[config.mk]
export PLATFORM = ihp-sg13g2
export DESIGN_NAME = mem_wb_pipe
export DESIGN_NICKNAME = d
export VERILOG_FILES = /design/src/rtl/pipe_pkg.sv /design/src/rtl/wb_sanitize.sv /design/src/rtl/mem_wb_pipe.sv
export SDC_FILE = /design/constraint.sdc
export NUM_CORES = 1
export LEC_CHECK = 0
export BUFFER_PORTS_ARGS = -buffer_cell sg13g2_buf_2
export CAP_MARGIN = 30
export CELL_PAD_IN_SITES_DETAIL_PLACEMENT = 1
export CELL_PAD_IN_SITES_GLOBAL_PLACEMENT = 1
export CORE_MARGIN = 20
export CORE_UTILIZATION = 41
export DETAILED_ROUTE_END_ITERATION = 10
export PLACE_DENSITY = 0.88
export REMOVE_ABC_BUFFERS = 1
export SETUP_SLACK_MARGIN = 0.1
export SYNTH_ARGS = -nofsm -noshare
export SYNTH_HDL_FRONTEND = slang
export SYNTH_SLANG_ARGS = --single-unit
[constraint.sdc]
create_clock -name clk -period 1 [get_ports clk]
set_input_delay 0.05 -clock clk [delete_from_list [all_inputs] [get_ports clk]]
set_output_delay 0.05 -clock clk [all_outputs]
set_load 0.01 [all_outputs]
[src/rtl/pipe_pkg.sv]
// Shared defaults and channel record for the MEM->WB write-back pipeline.
package pipe_pkg;

    localparam int XLEN_DEFAULT   = 64;
    localparam int REG_AW_DEFAULT = 5;

    typedef struct packed {
        logic [REG_AW_DEFAULT-1:0] addr;
        logic [XLEN_DEFAULT-1:0]   data;
        logic                      wen;
    } wb_ch_t;

endpackage

[src/rtl/wb_sanitize.sv]
// Capture-side write-enable masking: drops x0 writes and older writes that a
// younger channel in the same bundle overwrites.
module wb_sanitize
    import pipe_pkg::*;
#(
    parameter int NUM_CH = 2,
    parameter int REG_AW = REG_AW_DEFAULT
) (
    input  logic [NUM_CH*REG_AW-1:0] addr,
    input  logic [NUM_CH-1:0]        wen,
    output logic [NUM_CH-1:0]        wen_clean
);

    // Per-channel mask; a higher channel index is younger and wins the conflict.
    always_comb begin
        wen_clean = {NUM_CH{1'b0}};
        for (int c = 0; c < NUM_CH; c++) begin
            wen_clean[c] = wen[c] && (addr[c*REG_AW +: REG_AW] != {REG_AW{1'b0}});
            for (int k = c + 1; k < NUM_CH; k++) begin
                if (wen[k] && (addr[k*REG_AW +: REG_AW] == addr[c*REG_AW +: REG_AW])) begin
                    wen_clean[c] = 1'b0;
                end else begin
                    wen_clean[c] = wen_clean[c];
                end
            end
        end
    end

endmodule

[src/rtl/mem_wb_pipe.sv]
// MEM->WB pipeline register with valid/ready handshake, two-entry skid buffer,
// synchronous flush and capture-side write-enable sanitisation.
module mem_wb_pipe
    import pipe_pkg::*;
#(
    parameter int NUM_CH = 2,
    parameter int XLEN   = XLEN_DEFAULT,
    parameter int REG_AW = REG_AW_DEFAULT
) (
    input  logic                     clk,
    input  logic                     rst,
    input  logic                     flush_i,
    input  logic                     in_valid_i,
    output logic                     in_ready_o,
    input  logic [NUM_CH*REG_AW-1:0] rd_addr_i,
    input  logic [NUM_CH*XLEN-1:0]   rd_data_i,
    input  logic [NUM_CH-1:0]        rd_wen_i,
    output logic                     out_valid_o,
    input  logic                     out_ready_i,
    output logic [NUM_CH*REG_AW-1:0] rd_addr_o,
    output logic [NUM_CH*XLEN-1:0]   rd_data_o,
    output logic [NUM_CH-1:0]        rd_wen_o,
    output logic [1:0]               occ_o
);

    logic                     main_valid_r, skid_valid_r;
    logic [NUM_CH*REG_AW-1:0] main_addr_r, skid_addr_r;
    logic [NUM_CH*XLEN-1:0]   main_data_r, skid_data_r;
    logic [NUM_CH-1:0]        main_wen_r, skid_wen_r;

    logic                     accept_s, deliver_s;
    logic                     main_valid_nxt_s, skid_valid_nxt_s;
    logic                     main_from_skid_s, main_from_in_s, skid_from_in_s;
    logic [NUM_CH-1:0]        wen_clean_s;

    wb_sanitize #(
        .NUM_CH (NUM_CH),
        .REG_AW (REG_AW)
    ) u_sanitize (
        .addr      (rd_addr_i),
        .wen       (rd_wen_i),
        .wen_clean (wen_clean_s)
    );

    // Entry routing; flush outranks every accept, deliver and refill.
    always_comb begin
        accept_s         = in_valid_i && !skid_valid_r;
        deliver_s        = main_valid_r && out_ready_i;
        main_valid_nxt_s = main_valid_r;
        skid_valid_nxt_s = skid_valid_r;
        main_from_skid_s = 1'b0;
        main_from_in_s   = 1'b0;
        skid_from_in_s   = 1'b0;
        if (flush_i) begin
            main_valid_nxt_s = 1'b0;
            skid_valid_nxt_s = 1'b0;
        end else if (skid_valid_r && deliver_s) begin
            main_from_skid_s = 1'b1;
            skid_valid_nxt_s = 1'b0;
        end else if (!main_valid_r || deliver_s) begin
            main_valid_nxt_s = accept_s;
            main_from_in_s   = accept_s;
        end else if (accept_s) begin
            skid_from_in_s   = 1'b1;
            skid_valid_nxt_s = 1'b1;
        end else begin
            skid_valid_nxt_s = skid_valid_r;
        end
    end

    // Valid flags for the two entries.
    always_ff @(posedge clk or negedge rst) begin
        if (!rst) begin
            main_valid_r <= 1'b0;
            skid_valid_r <= 1'b0;
        end else begin
            main_valid_r <= main_valid_nxt_s;
            skid_valid_r <= skid_valid_nxt_s;
        end
    end

    // MAIN payload; held while invalid so the outputs keep the last bundle.
    always_ff @(posedge clk or negedge rst) begin
        if (!rst) begin
            main_addr_r <= {(NUM_CH*REG_AW){1'b0}};
            main_data_r <= {(NUM_CH*XLEN){1'b0}};
            main_wen_r  <= {NUM_CH{1'b0}};
        end else if (main_from_skid_s) begin
            main_addr_r <= skid_addr_r;
            main_data_r <= skid_data_r;
            main_wen_r  <= skid_wen_r;
        end else if (main_from_in_s) begin
            main_addr_r <= rd_addr_i;
            main_data_r <= rd_data_i;
            main_wen_r  <= wen_clean_s;
        end else begin
            main_addr_r <= main_addr_r;
        end
    end

    // SKID payload, only written when MAIN is stalled.
    always_ff @(posedge clk or negedge rst) begin
        if (!rst) begin
            skid_addr_r <= {(NUM_CH*REG_AW){1'b0}};
            skid_data_r <= {(NUM_CH*XLEN){1'b0}};
            skid_wen_r  <= {NUM_CH{1'b0}};
        end else if (skid_from_in_s) begin
            skid_addr_r <= rd_addr_i;
            skid_data_r <= rd_data_i;
            skid_wen_r  <= wen_clean_s;
        end else begin
            skid_addr_r <= skid_addr_r;
        end
    end

    assign in_ready_o  = !skid_valid_r;
    assign out_valid_o = main_valid_r;
    assign rd_addr_o   = main_addr_r;
    assign rd_data_o   = main_data_r;
    assign rd_wen_o    = main_wen_r & {NUM_CH{main_valid_r}};
    assign occ_o       = {1'b0, main_valid_r} + {1'b0, skid_valid_r};

endmodule

Word level (Yosys, flattened, before mapping). Index checks and enable logic that the tools add are counted.

Flip-flop bits (word level): 282. Latch bits: 0. Bits in writable memories: 0. Memory bits (read-only): 0. Input bits: 145. Output and inout bits: 144. Word-level logic and storage cells: 52. Memories: 0.

Add/subtract/negate cells: 1. Multipliers: 0. Div/mod/pow operators: 0. $lt $le $gt $ge: 0. Equal/unequal tests: 3. Shift operators: 0. Multiplexer cells: 23. Bitwise operators: 1. Reduce and logical (&&, ||, !) cells: 16.

Operators with widths (number): two-way mux 128 bit (2); two-way mux 10 bit (2); two-way mux 1 bit (17); nonzero test 5 bit (2); logical AND 1 bit (6); == test 5 bit (1); two-way mux 2 bit (2); AND reduction 2 bit (2); nonzero test 2 bit (2); inequality test 3 bit (second input constant) (1); nonzero test 3 bit (1); adder 1 x 1 -> 2 bit (1); AND 2 bit (1); zero test 1 bit (2); inequality test 2 bit (second input constant) (1); logical OR 1 bit (1).

Logic depth before layout (Yosys ltp). Gate-level depths: netlist of run 1.

Depth in word-level cells: 7. Depth in mapped cells: 9.

Modules after synthesis. A second synthesis of run 1 with hierarchy kept.

Cell total of the unflattened synthesis: 793. Area, all modules: 23572.6 um2.

By module, submodules not included: mem_wb_pipe (times used 1, cells each 780, area each 23407.5 um2, sequential area each 13814.8 um2); wb_sanitize (times used 1, cells each 13, area each 165.1 um2, sequential area each 0.0 um2).

Least setup slack after synthesis of run 1. OpenSTA, ideal clock, no wires.

Kind: reg-to-reg. Start: register main_valid_r, in the netlist out_valid_o. End: register main_addr_r[0], in the netlist rd_addr_o[0]. Data arrival time: 966 ps. Required time: 878 ps. Setup slack: -88 ps. Cell stages (with the launch flop): 10. Buffers on the path: 5. Clock period less this slack: 1088 ps. Cell sequence: dfrbpq_1 -> buf_8 -> and2_1 -> and2_1 -> buf_8 -> nand2b_1 -> buf_4 -> buf_16 -> buf_16 -> o21ai_1.

Cells in the longest elaborated chain, start to end: 6.

RTL lines: start: declaration (RTL line mem_wb_pipe.sv:26) `logic main_valid_r, skid_valid_r;`; start signal: assignment (RTL line mem_wb_pipe.sv:77) `main_valid_r <= main_valid_nxt_s;`; zero test 1 bit or logical AND 1 bit (tied branches) (RTL line mem_wb_pipe.sv:60, mem_wb_pipe.sv:48); logical OR 1 bit (RTL line mem_wb_pipe.sv:60) `end else if (!main_valid_r || deliver_s) begin`; two-way mux 1 bit (RTL line mem_wb_pipe.sv:60); two-way mux 1 bit (RTL line mem_wb_pipe.sv:57) `end else if (skid_valid_r && deliver_s) begin`; two-way mux 1 bit (RTL line mem_wb_pipe.sv:54) `if (flush_i) begin`; nonzero test 2 bit (no source line); end signal: assignment (RTL line mem_wb_pipe.sv:85) `main_addr_r <= {(NUM_CH*REG_AW){1'b0}};`; end signal: assignment (RTL line mem_wb_pipe.sv:89) `main_addr_r <= skid_addr_r;`; end signal: assignment (RTL line mem_wb_pipe.sv:93) `main_addr_r <= rd_addr_i;`; end: declaration (RTL line mem_wb_pipe.sv:27) `logic [NUM_CH*REG_AW-1:0] main_addr_r, skid_addr_r;`.

Parallel ways exist; a longest one is shown, timed or not. A chain may end at the register's enable or synchronous reset.

Final worst setup path of run 1.
Start: register skid_valid_r. End: register main_data_r[104], in the netlist rd_data_o[104].

Cells in the longest elaborated chain, start to end: 6.

RTL lines: start: declaration (RTL line mem_wb_pipe.sv:26); start signal: assignment (RTL line mem_wb_pipe.sv:78) `skid_valid_r <= skid_valid_nxt_s;`; zero test 1 bit (RTL line mem_wb_pipe.sv:47) `accept_s = in_valid_i && !skid_valid_r;`; logical AND 1 bit (RTL line mem_wb_pipe.sv:47); two-way mux 1 bit (RTL line mem_wb_pipe.sv:60); two-way mux 1 bit (RTL line mem_wb_pipe.sv:57); two-way mux 1 bit (RTL line mem_wb_pipe.sv:54); nonzero test 2 bit (no source line); end signal: assignment (RTL line mem_wb_pipe.sv:86) `main_data_r <= {(NUM_CH*XLEN){1'b0}};`; end signal: assignment (RTL line mem_wb_pipe.sv:90) `main_data_r <= skid_data_r;`; end signal: assignment (RTL line mem_wb_pipe.sv:94) `main_data_r <= rd_data_i;`; end: declaration (RTL line mem_wb_pipe.sv:28) `logic [NUM_CH*XLEN-1:0] main_data_r, skid_data_r;`.

Parallel ways exist; a longest one is shown, timed or not.

==> reports/qor.yml, run 1 <==
placement:
  dp_cells: 1381
  gp_congestion: 0.561
  dpl.hpwl_um: 42000
  portBuffers: 288
floorplan:
  dieArea_sq_um: 73700
  io_pins: 289
  chipWidth_um: 272
  die_h_um: 272
  coreArea_sq_um: 52500
  rows: 60
  start_util: 0.419
  tap_cells: 0
setup_path:
  cp_max_fo: 7
  critPathLaunchType: "flop"
  critical_path_required_ns: 1.15
  r2r_start: "skid_valid_r"
  worstPathArrival_ns: 1.42
  rrSetupSlack_ns: -0.26
  reg2reg_to: "rd_data_o[104]"
  critPathLaunch: "skid_valid_r"
  worst_setup_path_end_kind: "flop"
  crit_end: "rd_data_o[104]"
  rr_worst_depth: 10
  crit_type: "flop to flop"
routing:
  drt_iter0_markers: 878
  via_per_inst: 6.76
  wl_metal2_um: 42400
  top_layer: "Metal5"
  wl_metal3_um: 25300
  wl_um: 71500
  vias: 11000
  wire_per_inst_um: 43.9
  metal4_wirelength_um: 3830
  route.detailed.drc: 0
  ant_nets: 0
  first_pass_iters: 5
timing:
  worstMarginPinSlew_ns: 0.276
  timing.final.ws_setup_ns: -0.263
  fmax_mhz: 792
  rsz0062_at_grt: "true"
  slew_headroom: 0.890
  skew_ns: 0.0122
  finalCritPeriodShare: 1.26
  setup-violations-final: 280
  period_minus_slack_ns: 1.26
  drv_slew: 0
  drv_fanout: 0
  timing.final.hold_violations: 0
power:
  powerDensity_nw_per_um2: 1030
  leakage_nw: 1420
  irDropWorstVdd_uv: 12200
clock_network:
  clockRootBuffer: "buf_8"
  clk_pin_slew_ns: 0.03
  cts_tree: "built"
  ctsLongestPathBuffers: 3
  worstSkewPairLatency_ns: 0.31
  clkSinkCount: 282
  cts-htree-levels: 3
  cts_buffers: 45
synth:
  synth_comb_area_leader: "compound AO/OA/AOI/OAI gates"
  syn_area_sq_um: 22000
  synth_top_area_share: 0.629
  synth_cell_type_count: 27
  yosysSeqAreaShare: 0.629
  synth_compound_area_frac: 0.128
  synthMuxAreaShare: 0.114
  yosys_warnings: 1
  syn_avg_cell_area_sq_um: 23.2
  yosys.area.top_type: "dfrbpq_1"
  synthCells: 948
  ys_seq_elements: 282
  synth_area_leaders: "dfrbpq_1 63%, mux2_1 11%, a22oi_1 6.9%, o21ai_1 5.9%, buf_16 4.1%"
  synth-simple-area-share: 0.0125
  synth_xor_area_frac: 0.00396
status:
  outcome: "finished, violations left"
  violations: "setup timing"
final_layout:
  nNetsFinal: 1769
  seqCellArea_sq_um: 13800
  syn_to_final_growth_pct: 54.3
  fill_cells: 2832
  fin_cells: 1627
  final_util: 0.647
  antennaDiodeCount: 0
  multi_input_area_sq_um: 5730
  layout-drive-gt1-share: 0.337
hold_path:
  hold_path_startpoint: "out_ready_i"
  hold_path_class: "primary input to flop"
global_routing:
  antenna_found_initial: 0
  overflow: 0
  grt_pass1_wl_um: 97100
  grt_pass1_vias: 11100
  grt_max_degree: 9
  grt_use_total: 0.117
job:
  cap_violations: 0
-- worst min-delay path by stage --
stage                          endpoint  slack [ns]  cells past startpoint
after floorplan             out_valid_o        0.10                      1
after global placement    skid_wen_r[1]        0.24                      3
after detailed placement  skid_wen_r[1]        0.24                      3
after CTS                  rd_addr_o[0]       0.001                      3
after global routing        out_valid_o        0.09                      4
final                       out_valid_o         0.1                      4
-- cell type report --
cell class | instances | share of cell area
Timing Repair Buffer | 696 | 0.339
Sequential cell | 282 | 0.407
Clock buffer | 50 | 0.0611
Multi-Input combinational cell | 455 | 0.169
Inverter | 144 | 0.0235
-- critical path, stage by stage (launching register included) --
cell      delay (ns)
dfrbpq_2        0.19
nand2b_2        0.15
buf_8           0.11
nor3_2          0.09
buf_8           0.11
buf_16          0.08
buf_8           0.07
buf_16          0.07
buf_16          0.07
a22oi_1         0.08
o21ai_1         0.10
-- per-stage QoR --
stage / hold WS [ns] / power [W] / worst slack, ns / cell area, sq um / setup TNS (ns)
finish: 0.0995 / 0.0350 / -0.263 / 33900 / -46.68
CTS: 0.00108 / 0.0340 / -0.177 / 32000 / -35.38
detailed placement: 0.241 / 0.0234 / -0.375 / 25900 / -38.99
floorplan: 0.103 / 0.0212 / -4.45 / 20300 / -1180.84
global route: 0.0886 / 0.0358 / -0.311 / 33900 / -60.66
global placement: 0.236 / 0.0230 / -0.115 / 25900 / -18.99
-- layer usage --
layer	global-route usage	vias up
Metal1	-	4911
Metal5	0	-
Metal3	0.147	422
Metal4	0.00856	6
Metal2	0.332	5653
-- logic make-up after synthesis --
kind of cell / count (synthesis)
compound gates: 284
xor+xnor: 6
buf+inv: 211
flops: 282
mux: 138
simple gates: 27
-- cell usage after synthesis --
| cell | n |
|---|---|
| buf_1 | 5 |
| nor4_2 | 1 |
| xor2_1 | 5 |
| inv_1 | 144 |
| nor3_1 | 3 |
| or3_1 | 1 |
| nor4_1 | 3 |
| buf_8 | 24 |
| nand3b_1 | 1 |
| nand3_1 | 4 |
| and3_1 | 1 |
| nor2_1 | 3 |
| mux2_1 | 138 |
| nor2b_1 | 1 |
| and2_1 | 2 |
| a22oi_1 | 139 |
| dfrbpq_1 | 282 |
| nor2b_2 | 1 |
| nand2b_2 | 1 |
| a21oi_1 | 3 |
| o21ai_1 | 142 |
| nand2b_1 | 4 |
| nand2_1 | 1 |
| buf_4 | 3 |
| xnor2_1 | 1 |
| buf_2 | 15 |
| buf_16 | 20 |
-- cell usage in the layout, fill, tap and decap left out, types with 2 or more instances in the layout --
master and n:
dfrbpq_1 280, buf_8 74, xor2_1 5, nor3_2 2, buf_2 322, mux2_1 138
nand2b_1 3, nor2_2 2, buf_4 7, nor2b_2 2, buf_16 132, inv_1 143
dfrbpq_2 2, dlygate4sd3_1 143, buf_1 68, nand3_1 4, nand2b_2 2, a22oi_1 139
nor4_1 3, o21ai_1 142, a21oi_1 3
-- registers in the layout, indices dropped and copies added (netlist names) --
| register | cells |
|---|---|
| main_wen_r | 2 |
| out_valid_o | 1 |
| rd_addr_o | 10 |
| rd_data_o | 128 |
| skid_addr_r | 10 |
| skid_data_r | 128 |
| skid_valid_r | 1 |
| skid_wen_r | 2 |
-- power breakdown --
group	total, W	internal [W]	switching, W
Combinational	0.00509	0.00285	0.00224
Sequential	0.0197	0.0186	0.00118
Clock	0.0102	0.00660	0.00363
-- repair_timing --
item,in CTS,in global routing
hold endpoints to repair,278,1
setup buffers,23,30
gates resized for setup,135,112
hold buffers,142,1
endpoints found under the setup margin,284,285
pin swaps,37,66
Note: power is estimated with default switching activity, not from simulation.
==> run 2: changes to the inputs <==
--- a/config.mk
+++ b/config.mk
@@ -5,14 +5,15 @@
 export SDC_FILE = /design/constraint.sdc
 export NUM_CORES = 1
 export LEC_CHECK = 0
+export ABC_AREA = 1
 export BUFFER_PORTS_ARGS = -buffer_cell sg13g2_buf_2
 export CAP_MARGIN = 30
 export CELL_PAD_IN_SITES_DETAIL_PLACEMENT = 1
 export CELL_PAD_IN_SITES_GLOBAL_PLACEMENT = 1
 export CORE_MARGIN = 20
-export CORE_UTILIZATION = 41
+export CORE_UTILIZATION = 48
 export DETAILED_ROUTE_END_ITERATION = 10
-export PLACE_DENSITY = 0.88
+export PLACE_DENSITY = 0.95
 export REMOVE_ABC_BUFFERS = 1
 export SETUP_SLACK_MARGIN = 0.1
 export SYNTH_ARGS = -nofsm -noshare
==> constraint.sdc (replaced) <==
create_clock -name clk -period 1.6 [get_ports clk]
set_input_delay 0.08 -clock clk [delete_from_list [all_inputs] [get_ports clk]]
set_output_delay 0.08 -clock clk [all_outputs]
set_load 0.01 [all_outputs]
==> reports/qor.yml, run 2 <==
status:
  outcome: "completed"
setup_path:
  crit_type: "flop to flop"
  cp_slowest_stage_delay_ns: 0.24  # +0.05 ns
  crit_buf_inv: 4  # -2
  reg2reg_to: "skid_data_r[117]"
  crit_path_frequent_cell: "buf_2"
  critical_path_required_ns: 1.77  # +0.62 ns
  worstPathArrival_ns: 1.58  # +0.16 ns
  worst_setup_path_end_kind: "flop"
  rrSetupSlack_ns: 0.20  # +0.46 ns
  rr_worst_depth: 7  # -3
  r2r_start: "out_valid_o"
  cp_top_family: "buffers and inverters"
  critPathLaunchType: "flop"
  worstPathCellList: "nor2b_2, inv_1, nor2_2, buf_8, buf_2, buf_2, mux2_1"
  critPathSlowestCell: "dfrbpq_1"
  critPathLaunch: "out_valid_o"
  cp_max_fo: 8  # +1
final_layout:
  final_util: 0.659  # +0.0126
  syn_to_final_growth_pct: 33.9
  antennaDiodeCount: 0  # unchanged
  layout_commonest_cell: "buf_2"
  seqCellArea_sq_um: 13800  # about the same
  layout-drive-gt1-share: 0.249  # -0.0874
  fill_cells: 2546  # -10%
  nNetsFinal: 1750  # -1.1%
  multi_input_area_sq_um: 6420  # +12%
  final_cell_mix: "322 x buf_2, 282 x dfrbpq_1, 206 x nand2_1"
routing:
  drt_iter0_markers: 802  # -8.7%
  wire_per_inst_um: 41.8  # -4.9%
  via_per_inst: 6.74  # -0.20%
  first_pass_iters: 5  # unchanged
  wl_metal2_um: 37000  # -13%
  route.detailed.drc: 0  # unchanged
  wl_metal3_um: 26200  # +3.4%
  wl_um: 67200  # -6.0%
  vias: 10800  # -1.4%
  ant_nets: 0  # unchanged
  metal4_wirelength_um: 4040  # +5.4%
synth:
  ys_seq_elements: 282  # unchanged
  yosys.area.top_type: "dfrbpq_1"
  synth_area_leaders: "dfrbpq_1 64%, mux2_1 11%, nand2_1 6.9%, a22oi_1 3.6%, nand3_1 3.1%"
  yosys_warnings: 1  # unchanged
  syn_area_sq_um: 21700  # -1.2%
  synthCells: 1030  # +8.6%
  yosysSeqAreaShare: 0.636  # +0.00786
  syn_avg_cell_area_sq_um: 21.1  # -9.1%
  synth_cell_type_count: 24  # -11%
  post-synth-top-count-cell: "dfrbpq_1"
  synth_common_cells: "282 x dfrbpq_1, 206 x nand2_1, 132 x mux2_1, 84 x inv_1, 75 x nand3_1"
  ys.flop_type: "dfrbpq_1"
  synth_top_area_share: 0.636  # +0.00786
placement:
  portBuffers: 288  # unchanged
  gp_congestion: 0.600  # +7.0%
  dpl.hpwl_um: 40500  # -3.6%
floorplan:
  start_util: 0.492  # +0.0732
  rows: 55  # -8.3%
  chipWidth_um: 253  # -7.0%
  dieArea_sq_um: 63800  # -13%
  io_pins: 289  # unchanged
  tap_cells: 0  # unchanged
  coreArea_sq_um: 44100  # -16%
  die_h_um: 253  # -7.0%
hold_path:
  hold_path_startpoint: "rd_addr_i[9]"
  hold_depth: 2  # -2
  min_to: "skid_addr_r[9]"
  hold_path_class: "primary input to flop"
power:
  powerDensity_nw_per_um2: 733  # -29%
  irDropWorstVdd_uv: 8050  # -34%
  leakage_nw: 1020  # -28%
global_routing:
  use_metal2: 0.362  # +0.0299
  grtUsagemetal3: 0.183  # +0.0365
  grt_pass1_wl_um: 97500  # +0.42%
  use_metal4: 0.0121  # +0.00354
  busiest_layer: "Metal2"
  grt_max_degree: 9  # unchanged
  overflow: 0  # unchanged
  antenna_found_initial: 0  # unchanged
  grt_use_total: 0.134  # +0.0175
  grt_pass1_vias: 11200  # +1.5%
timing:
  fmax_mhz: 713  # -10%
  whs_ns: 0.0439  # -0.0555 ns
  slew_headroom: 0.882  # -0.00834
  rsz0062_at_grt: "false"
  drv_slew: 0  # unchanged
  worstMarginPinSlew_ns: 0.297  # +0.0209 ns
  timing.final.hold_violations: 0  # unchanged
  finalCritPeriodShare: 0.877  # -0.386
  period_minus_slack_ns: 1.40  # +0.140 ns
  drv_fanout: 0  # unchanged
  setup-violations-final: 0  # -100%
  skew_ns: 0.00766  # -0.00458 ns
  finalSetupTns_ns: 0  # +46.68 ns
clock_network:
  clk_pin_slew_ns: 0.03  # about the same
  cts_tree: "built"
  cts-htree-levels: 3  # unchanged
  ctsLongestPathBuffers: 3  # unchanged
  clkSinkCount: 282  # unchanged
  clockRootBuffer: "buf_8"
  cts_buffers: 45  # unchanged
  worstSkewPairLatency_ns: 0.30  # about the same
job:
  cap_violations: 0  # unchanged
[run 2: cell count changes after synthesis, sizes merged, moves of 2 or more]
cell | previous run | this run
nand2 | 1 | 216
nand3 | 4 | 75
o21ai | 142 | 74
a22oi | 139 | 72
inv | 144 | 87
nor2 | 3 | 12
mux2 | 138 | 132
nand2b | 5 | 0
a21oi | 3 | 7
buf | 67 | 63
nor4 | 4 | 0
and2 | 2 | 0
[run 2: kinds of logic after synthesis]
kind of cell	synth area share
AO/OA/AOI/OAI	0.0705
XOR/XNOR	0.00267
buffers and inverters	0.0680
flip-flops	0.636
multiplexers	0.110
AND/OR/NAND/NOR	0.112
[run 2: area by class of cell]
cell class | count | area share
inverter | 87 | 0.0170
multi-input combinational | 598 | 0.221
sequential | 282 | 0.475
clock buffer | 50 | 0.0713
timing repair buffer | 591 | 0.216
[run 2: per-stage QoR]
step / power [W] / std cells / instance area, sq um / worst slack (ns)
floorplan: 0.0132 / 967 / 20700 / -5.16
detailed placement: 0.0145 / 1414 / 24700 / 0.158
global route: 0.0218 / 1608 / 29100 / 0.0789
global placement: 0.0143 / 1414 / 24700 / 0.249
CTS: 0.0210 / 1601 / 29000 / 0.103
finish: 0.0213 / 1608 / 29100 / 0.197
[run 2: report_power, final]
group          switching (W)  internal, W
combinational        0.00127      0.00131
clock                0.00224      0.00413
sequential          0.000730       0.0116
total                0.00424       0.0171
[run 2: timing repair]
action | 4_1_cts | 5_1_grt
hold buffers | 137 | 3
hold endpoints to repair | 238 | 3
endpoints found under the setup margin | 0 | 105
resized for setup | 0 | 8
setup buffers | 0 | 4
[run 2: how the worst max path moves through the flow]
| stage | cells past startpoint | slack, ns | endpoint |
|---|---|---|---|
| floorplan | 5 | -5.16 | rd_addr_o[0] |
| global placement | 7 | 0.25 | skid_data_r[26] |
| detailed placement | 8 | 0.16 | rd_data_o[125] |
| CTS | 8 | 0.10 | rd_data_o[65] |
| global route | 8 | 0.08 | rd_data_o[110] |
| finish | 7 | 0.20 | skid_data_r[117] |
[run 2: layer usage]
layer,part of all wire,vias to the layer above
Metal5,0.00094,-
Metal4,0.060,12
Metal3,0.39,481
Metal2,0.55,5490
Metal1,-,4859
==> run 3: changes to the inputs <==
--- a/config.mk
+++ b/config.mk
@@ -11,7 +11,8 @@
 export CELL_PAD_IN_SITES_DETAIL_PLACEMENT = 1
 export CELL_PAD_IN_SITES_GLOBAL_PLACEMENT = 1
 export CORE_MARGIN = 20
-export CORE_UTILIZATION = 48
+export CORE_UTILIZATION = 49
+export CTS_BUF_LIST = sg13g2_buf_4 sg13g2_buf_8
 export DETAILED_ROUTE_END_ITERATION = 10
 export PLACE_DENSITY = 0.95
 export REMOVE_ABC_BUFFERS = 1
==> reports/qor.yml, run 3 (synthesis results as in run 2) <==
setup_path:
  cp_max_fo: 8  # unchanged
  worstPathCellList: "dlygate4sd3_1, buf_2, inv_2, nand3_1, nor2_2, buf_2, buf_1, buf_1, a22oi_1, o21ai_1"
  crit_buf_inv: 6  # +2
  critPathSlowestCell: "dlygate4sd3_1"
  crit_type: "primary input to flop"
  r2r_start: "skid_valid_r"
  critPathLaunchType: "primary input"
  rrSetupSlack_ns: 0.17  # -0.03 ns
  worst_setup_path_end_kind: "flop"
  cp_top_family: "buffers and inverters"
  cp_slowest_stage_delay_ns: 0.38  # +0.14 ns
  reg2reg_to: "rd_data_o[27]"
  critical_path_required_ns: 1.72  # -0.05 ns
  worstPathArrival_ns: 1.60  # +0.02 ns
  rr_worst_depth: 8  # +1
clock_network:
  clockRootBuffer: "buf_8"
  clk_pin_slew_ns: 0.03  # about the same
  cts_tree: "built"
  cts-htree-levels: 3  # unchanged
  clkSinkCount: 282  # unchanged
  cts_buffers: 45  # unchanged
  worstSkewPairLatency_ns: 0.29  # about the same
  ctsLongestPathBuffers: 3  # unchanged
routing:
  wl_um: 64200  # -4.5%
  route.detailed.drc: 0  # unchanged
  wl_metal3_um: 25900  # -1.1%
  ant_nets: 0  # unchanged
  top_layer: "Metal5"
  metal4_wirelength_um: 3020  # -25%
  wire_per_inst_um: 40.6  # -2.8%
  drt_iter0_markers: 666  # -17%
  first_pass_iters: 5  # unchanged
  via_per_inst: 6.66  # -1.2%
  vias: 10500  # -2.9%
  wl_metal2_um: 35300  # -4.6%
final_layout:
  syn_to_final_growth_pct: 27.6
  fin_area_sq_um: 27700  # -4.7%
  layout_commonest_cell: "buf_2"
  final_cell_mix: "323 x buf_2, 282 x dfrbpq_1, 206 x nand2_1"
  layout-drive-gt1-share: 0.254  # +0.00505
  antennaDiodeCount: 0  # unchanged
  nNetsFinal: 1722  # -1.6%
  final_util: 0.646  # -0.0134
  fin_cells: 1580  # -1.7%
power:
  p_clk_frac: 0.218  # -0.081
  pwr-share-comb: 0.132  # +0.011
  p_sw_frac: 0.201  # +0.00179
  p_seq_frac: 0.650  # +0.070
  p_sw_w: 0.00381  # -10%
  leakage_nw: 1010  # -1.4%
  powerDensity_nw_per_um2: 685  # -6.6%
  p_int_w: 0.0152  # -11%
  irDropWorstVdd_uv: 22200  # +180%
timing:
  finalCritPeriodShare: 0.927  # +0.0500
  rsz0062_at_grt: "true"
  period_minus_slack_ns: 1.48  # +0.0800 ns
  worstMarginPinSlew_ns: 0.269  # -0.0281 ns
  whs_ns: 0.0198  # -0.0241 ns
  setup-violations-final: 0  # unchanged
  fmax_mhz: 674  # -5.4%
  skew_ns: 0.0108  # +0.00314 ns
  drv_fanout: 0  # unchanged
  drv_slew: 0  # unchanged
  slew_headroom: 0.893  # +0.0112
  timing.final.hold_violations: 0  # unchanged
floorplan:
  die_h_um: 250  # -0.86%
  start_util: 0.506  # +0.0137
  rows: 54  # -1.8%
  tap_cells: 0  # unchanged
  dieArea_sq_um: 62700  # -1.7%
  io_pins: 289  # unchanged
  chipWidth_um: 250  # -0.86%
  coreArea_sq_um: 42900  # -2.7%
hold_path:
  hold_path_startpoint: "rd_data_i[2]"
  hold_path_class: "primary input to flop"
  min_to: "rd_data_o[2]"
  hold_depth: 3  # +1
global_routing:
  antenna_found_initial: 0  # unchanged
  grt_use_total: 0.127  # -0.00677
  overflow: 0  # unchanged
  grt_pass1_wl_um: 90600  # -7.2%
  grt_pass1_vias: 10800  # -3.8%
  grt_max_degree: 9  # unchanged
placement:
  dpl.hpwl_um: 41400  # +2.2%
  placed_area_sq_um: 24600  # -0.11%
  portBuffers: 288  # unchanged
  dp_cells: 1417  # +0.21%
  gp_congestion: 0.587  # -2.2%
job:
  cap_violations: 0  # unchanged
status:
  outcome: "completed"
==> run 3: cell count changes in the layout (fill, tap and decap cells not counted) <==
cell / previous run / this run
buf_1: 118 / 117
buf_16: 41 / 0
buf_2: 322 / 323
buf_4: 6 / 7
buf_8: 14 / 53
dlygate4sd3_1: 140 / 112
inv_8: 1 / 2
==> run 3: worst max path at each step <==
stage | startpoint | to | slack (ns) | cells past startpoint
finish | flush_i | rd_data_o[27] | 0.12 | 10
CTS | flush_i | rd_data_o[48] | 0.12 | 10
detailed placement | skid_valid_r | rd_data_o[83] | 0.14 | 9
global route | flush_i | rd_data_o[27] | 0.05 | 10
floorplan | out_valid_o | rd_addr_o[0] | -5.16 | 5
global placement | skid_valid_r | rd_data_o[95] | 0.26 | 8
==> run 3: power groups by stage <==
stage / sequential [W] / combinational (W) / clock [W]
floorplan: 0.0122 / 0.000995 / 0
CTS: 0.0123 / 0.00236 / 0.00406
detailed placement: 0.0123 / 0.00217 / 0
global route: 0.0124 / 0.00269 / 0.00435
finish: 0.0123 / 0.00250 / 0.00414
global placement: 0.0122 / 0.00206 / 0
==> run 3: final cells by class <==
type	count	area (sq um)
Clock buffer	49	1160
Clock inverter	1	18.1
Fill cell	2506	15200
Inverter	87	494
Multi-Input combinational cell	598	6420
Sequential cell	282	13800
Timing Repair Buffer	563	5800
==> run 3: metrics by stage <==
step	TNS, ns	setup WS (ns)	total power (W)
3_5_place_dp	0	0.140	0.0145
6_report	0	0.117	0.0190
4_1_cts	0	0.116	0.0187
3_3_place_gp	0	0.261	0.0143
2_1_floorplan	-915.50	-5.16	0.0132
5_1_grt	0	0.0458	0.0195
==> run 3: worst min-delay path: cells and delay by family <==
family        cells  cell delay (ns)
simple gates      2             0.10
buf+inv           1             0.07
==> run 3: repair_timing <==
item,CTS,global route
hold buffers,104,8
gates resized for setup,2,18
setup buffers,0,1
pin swaps,0,1
endpoints found under the hold margin,153,9
setup endpoints to repair,2,94
==> run 3: per-layer routing <==
layer / track usage / vias up
Metal1: - / 4811
Metal2: 0.338 / 5327
Metal4: 0.00914 / 4
Metal3: 0.180 / 386
Metal5: 0 / -
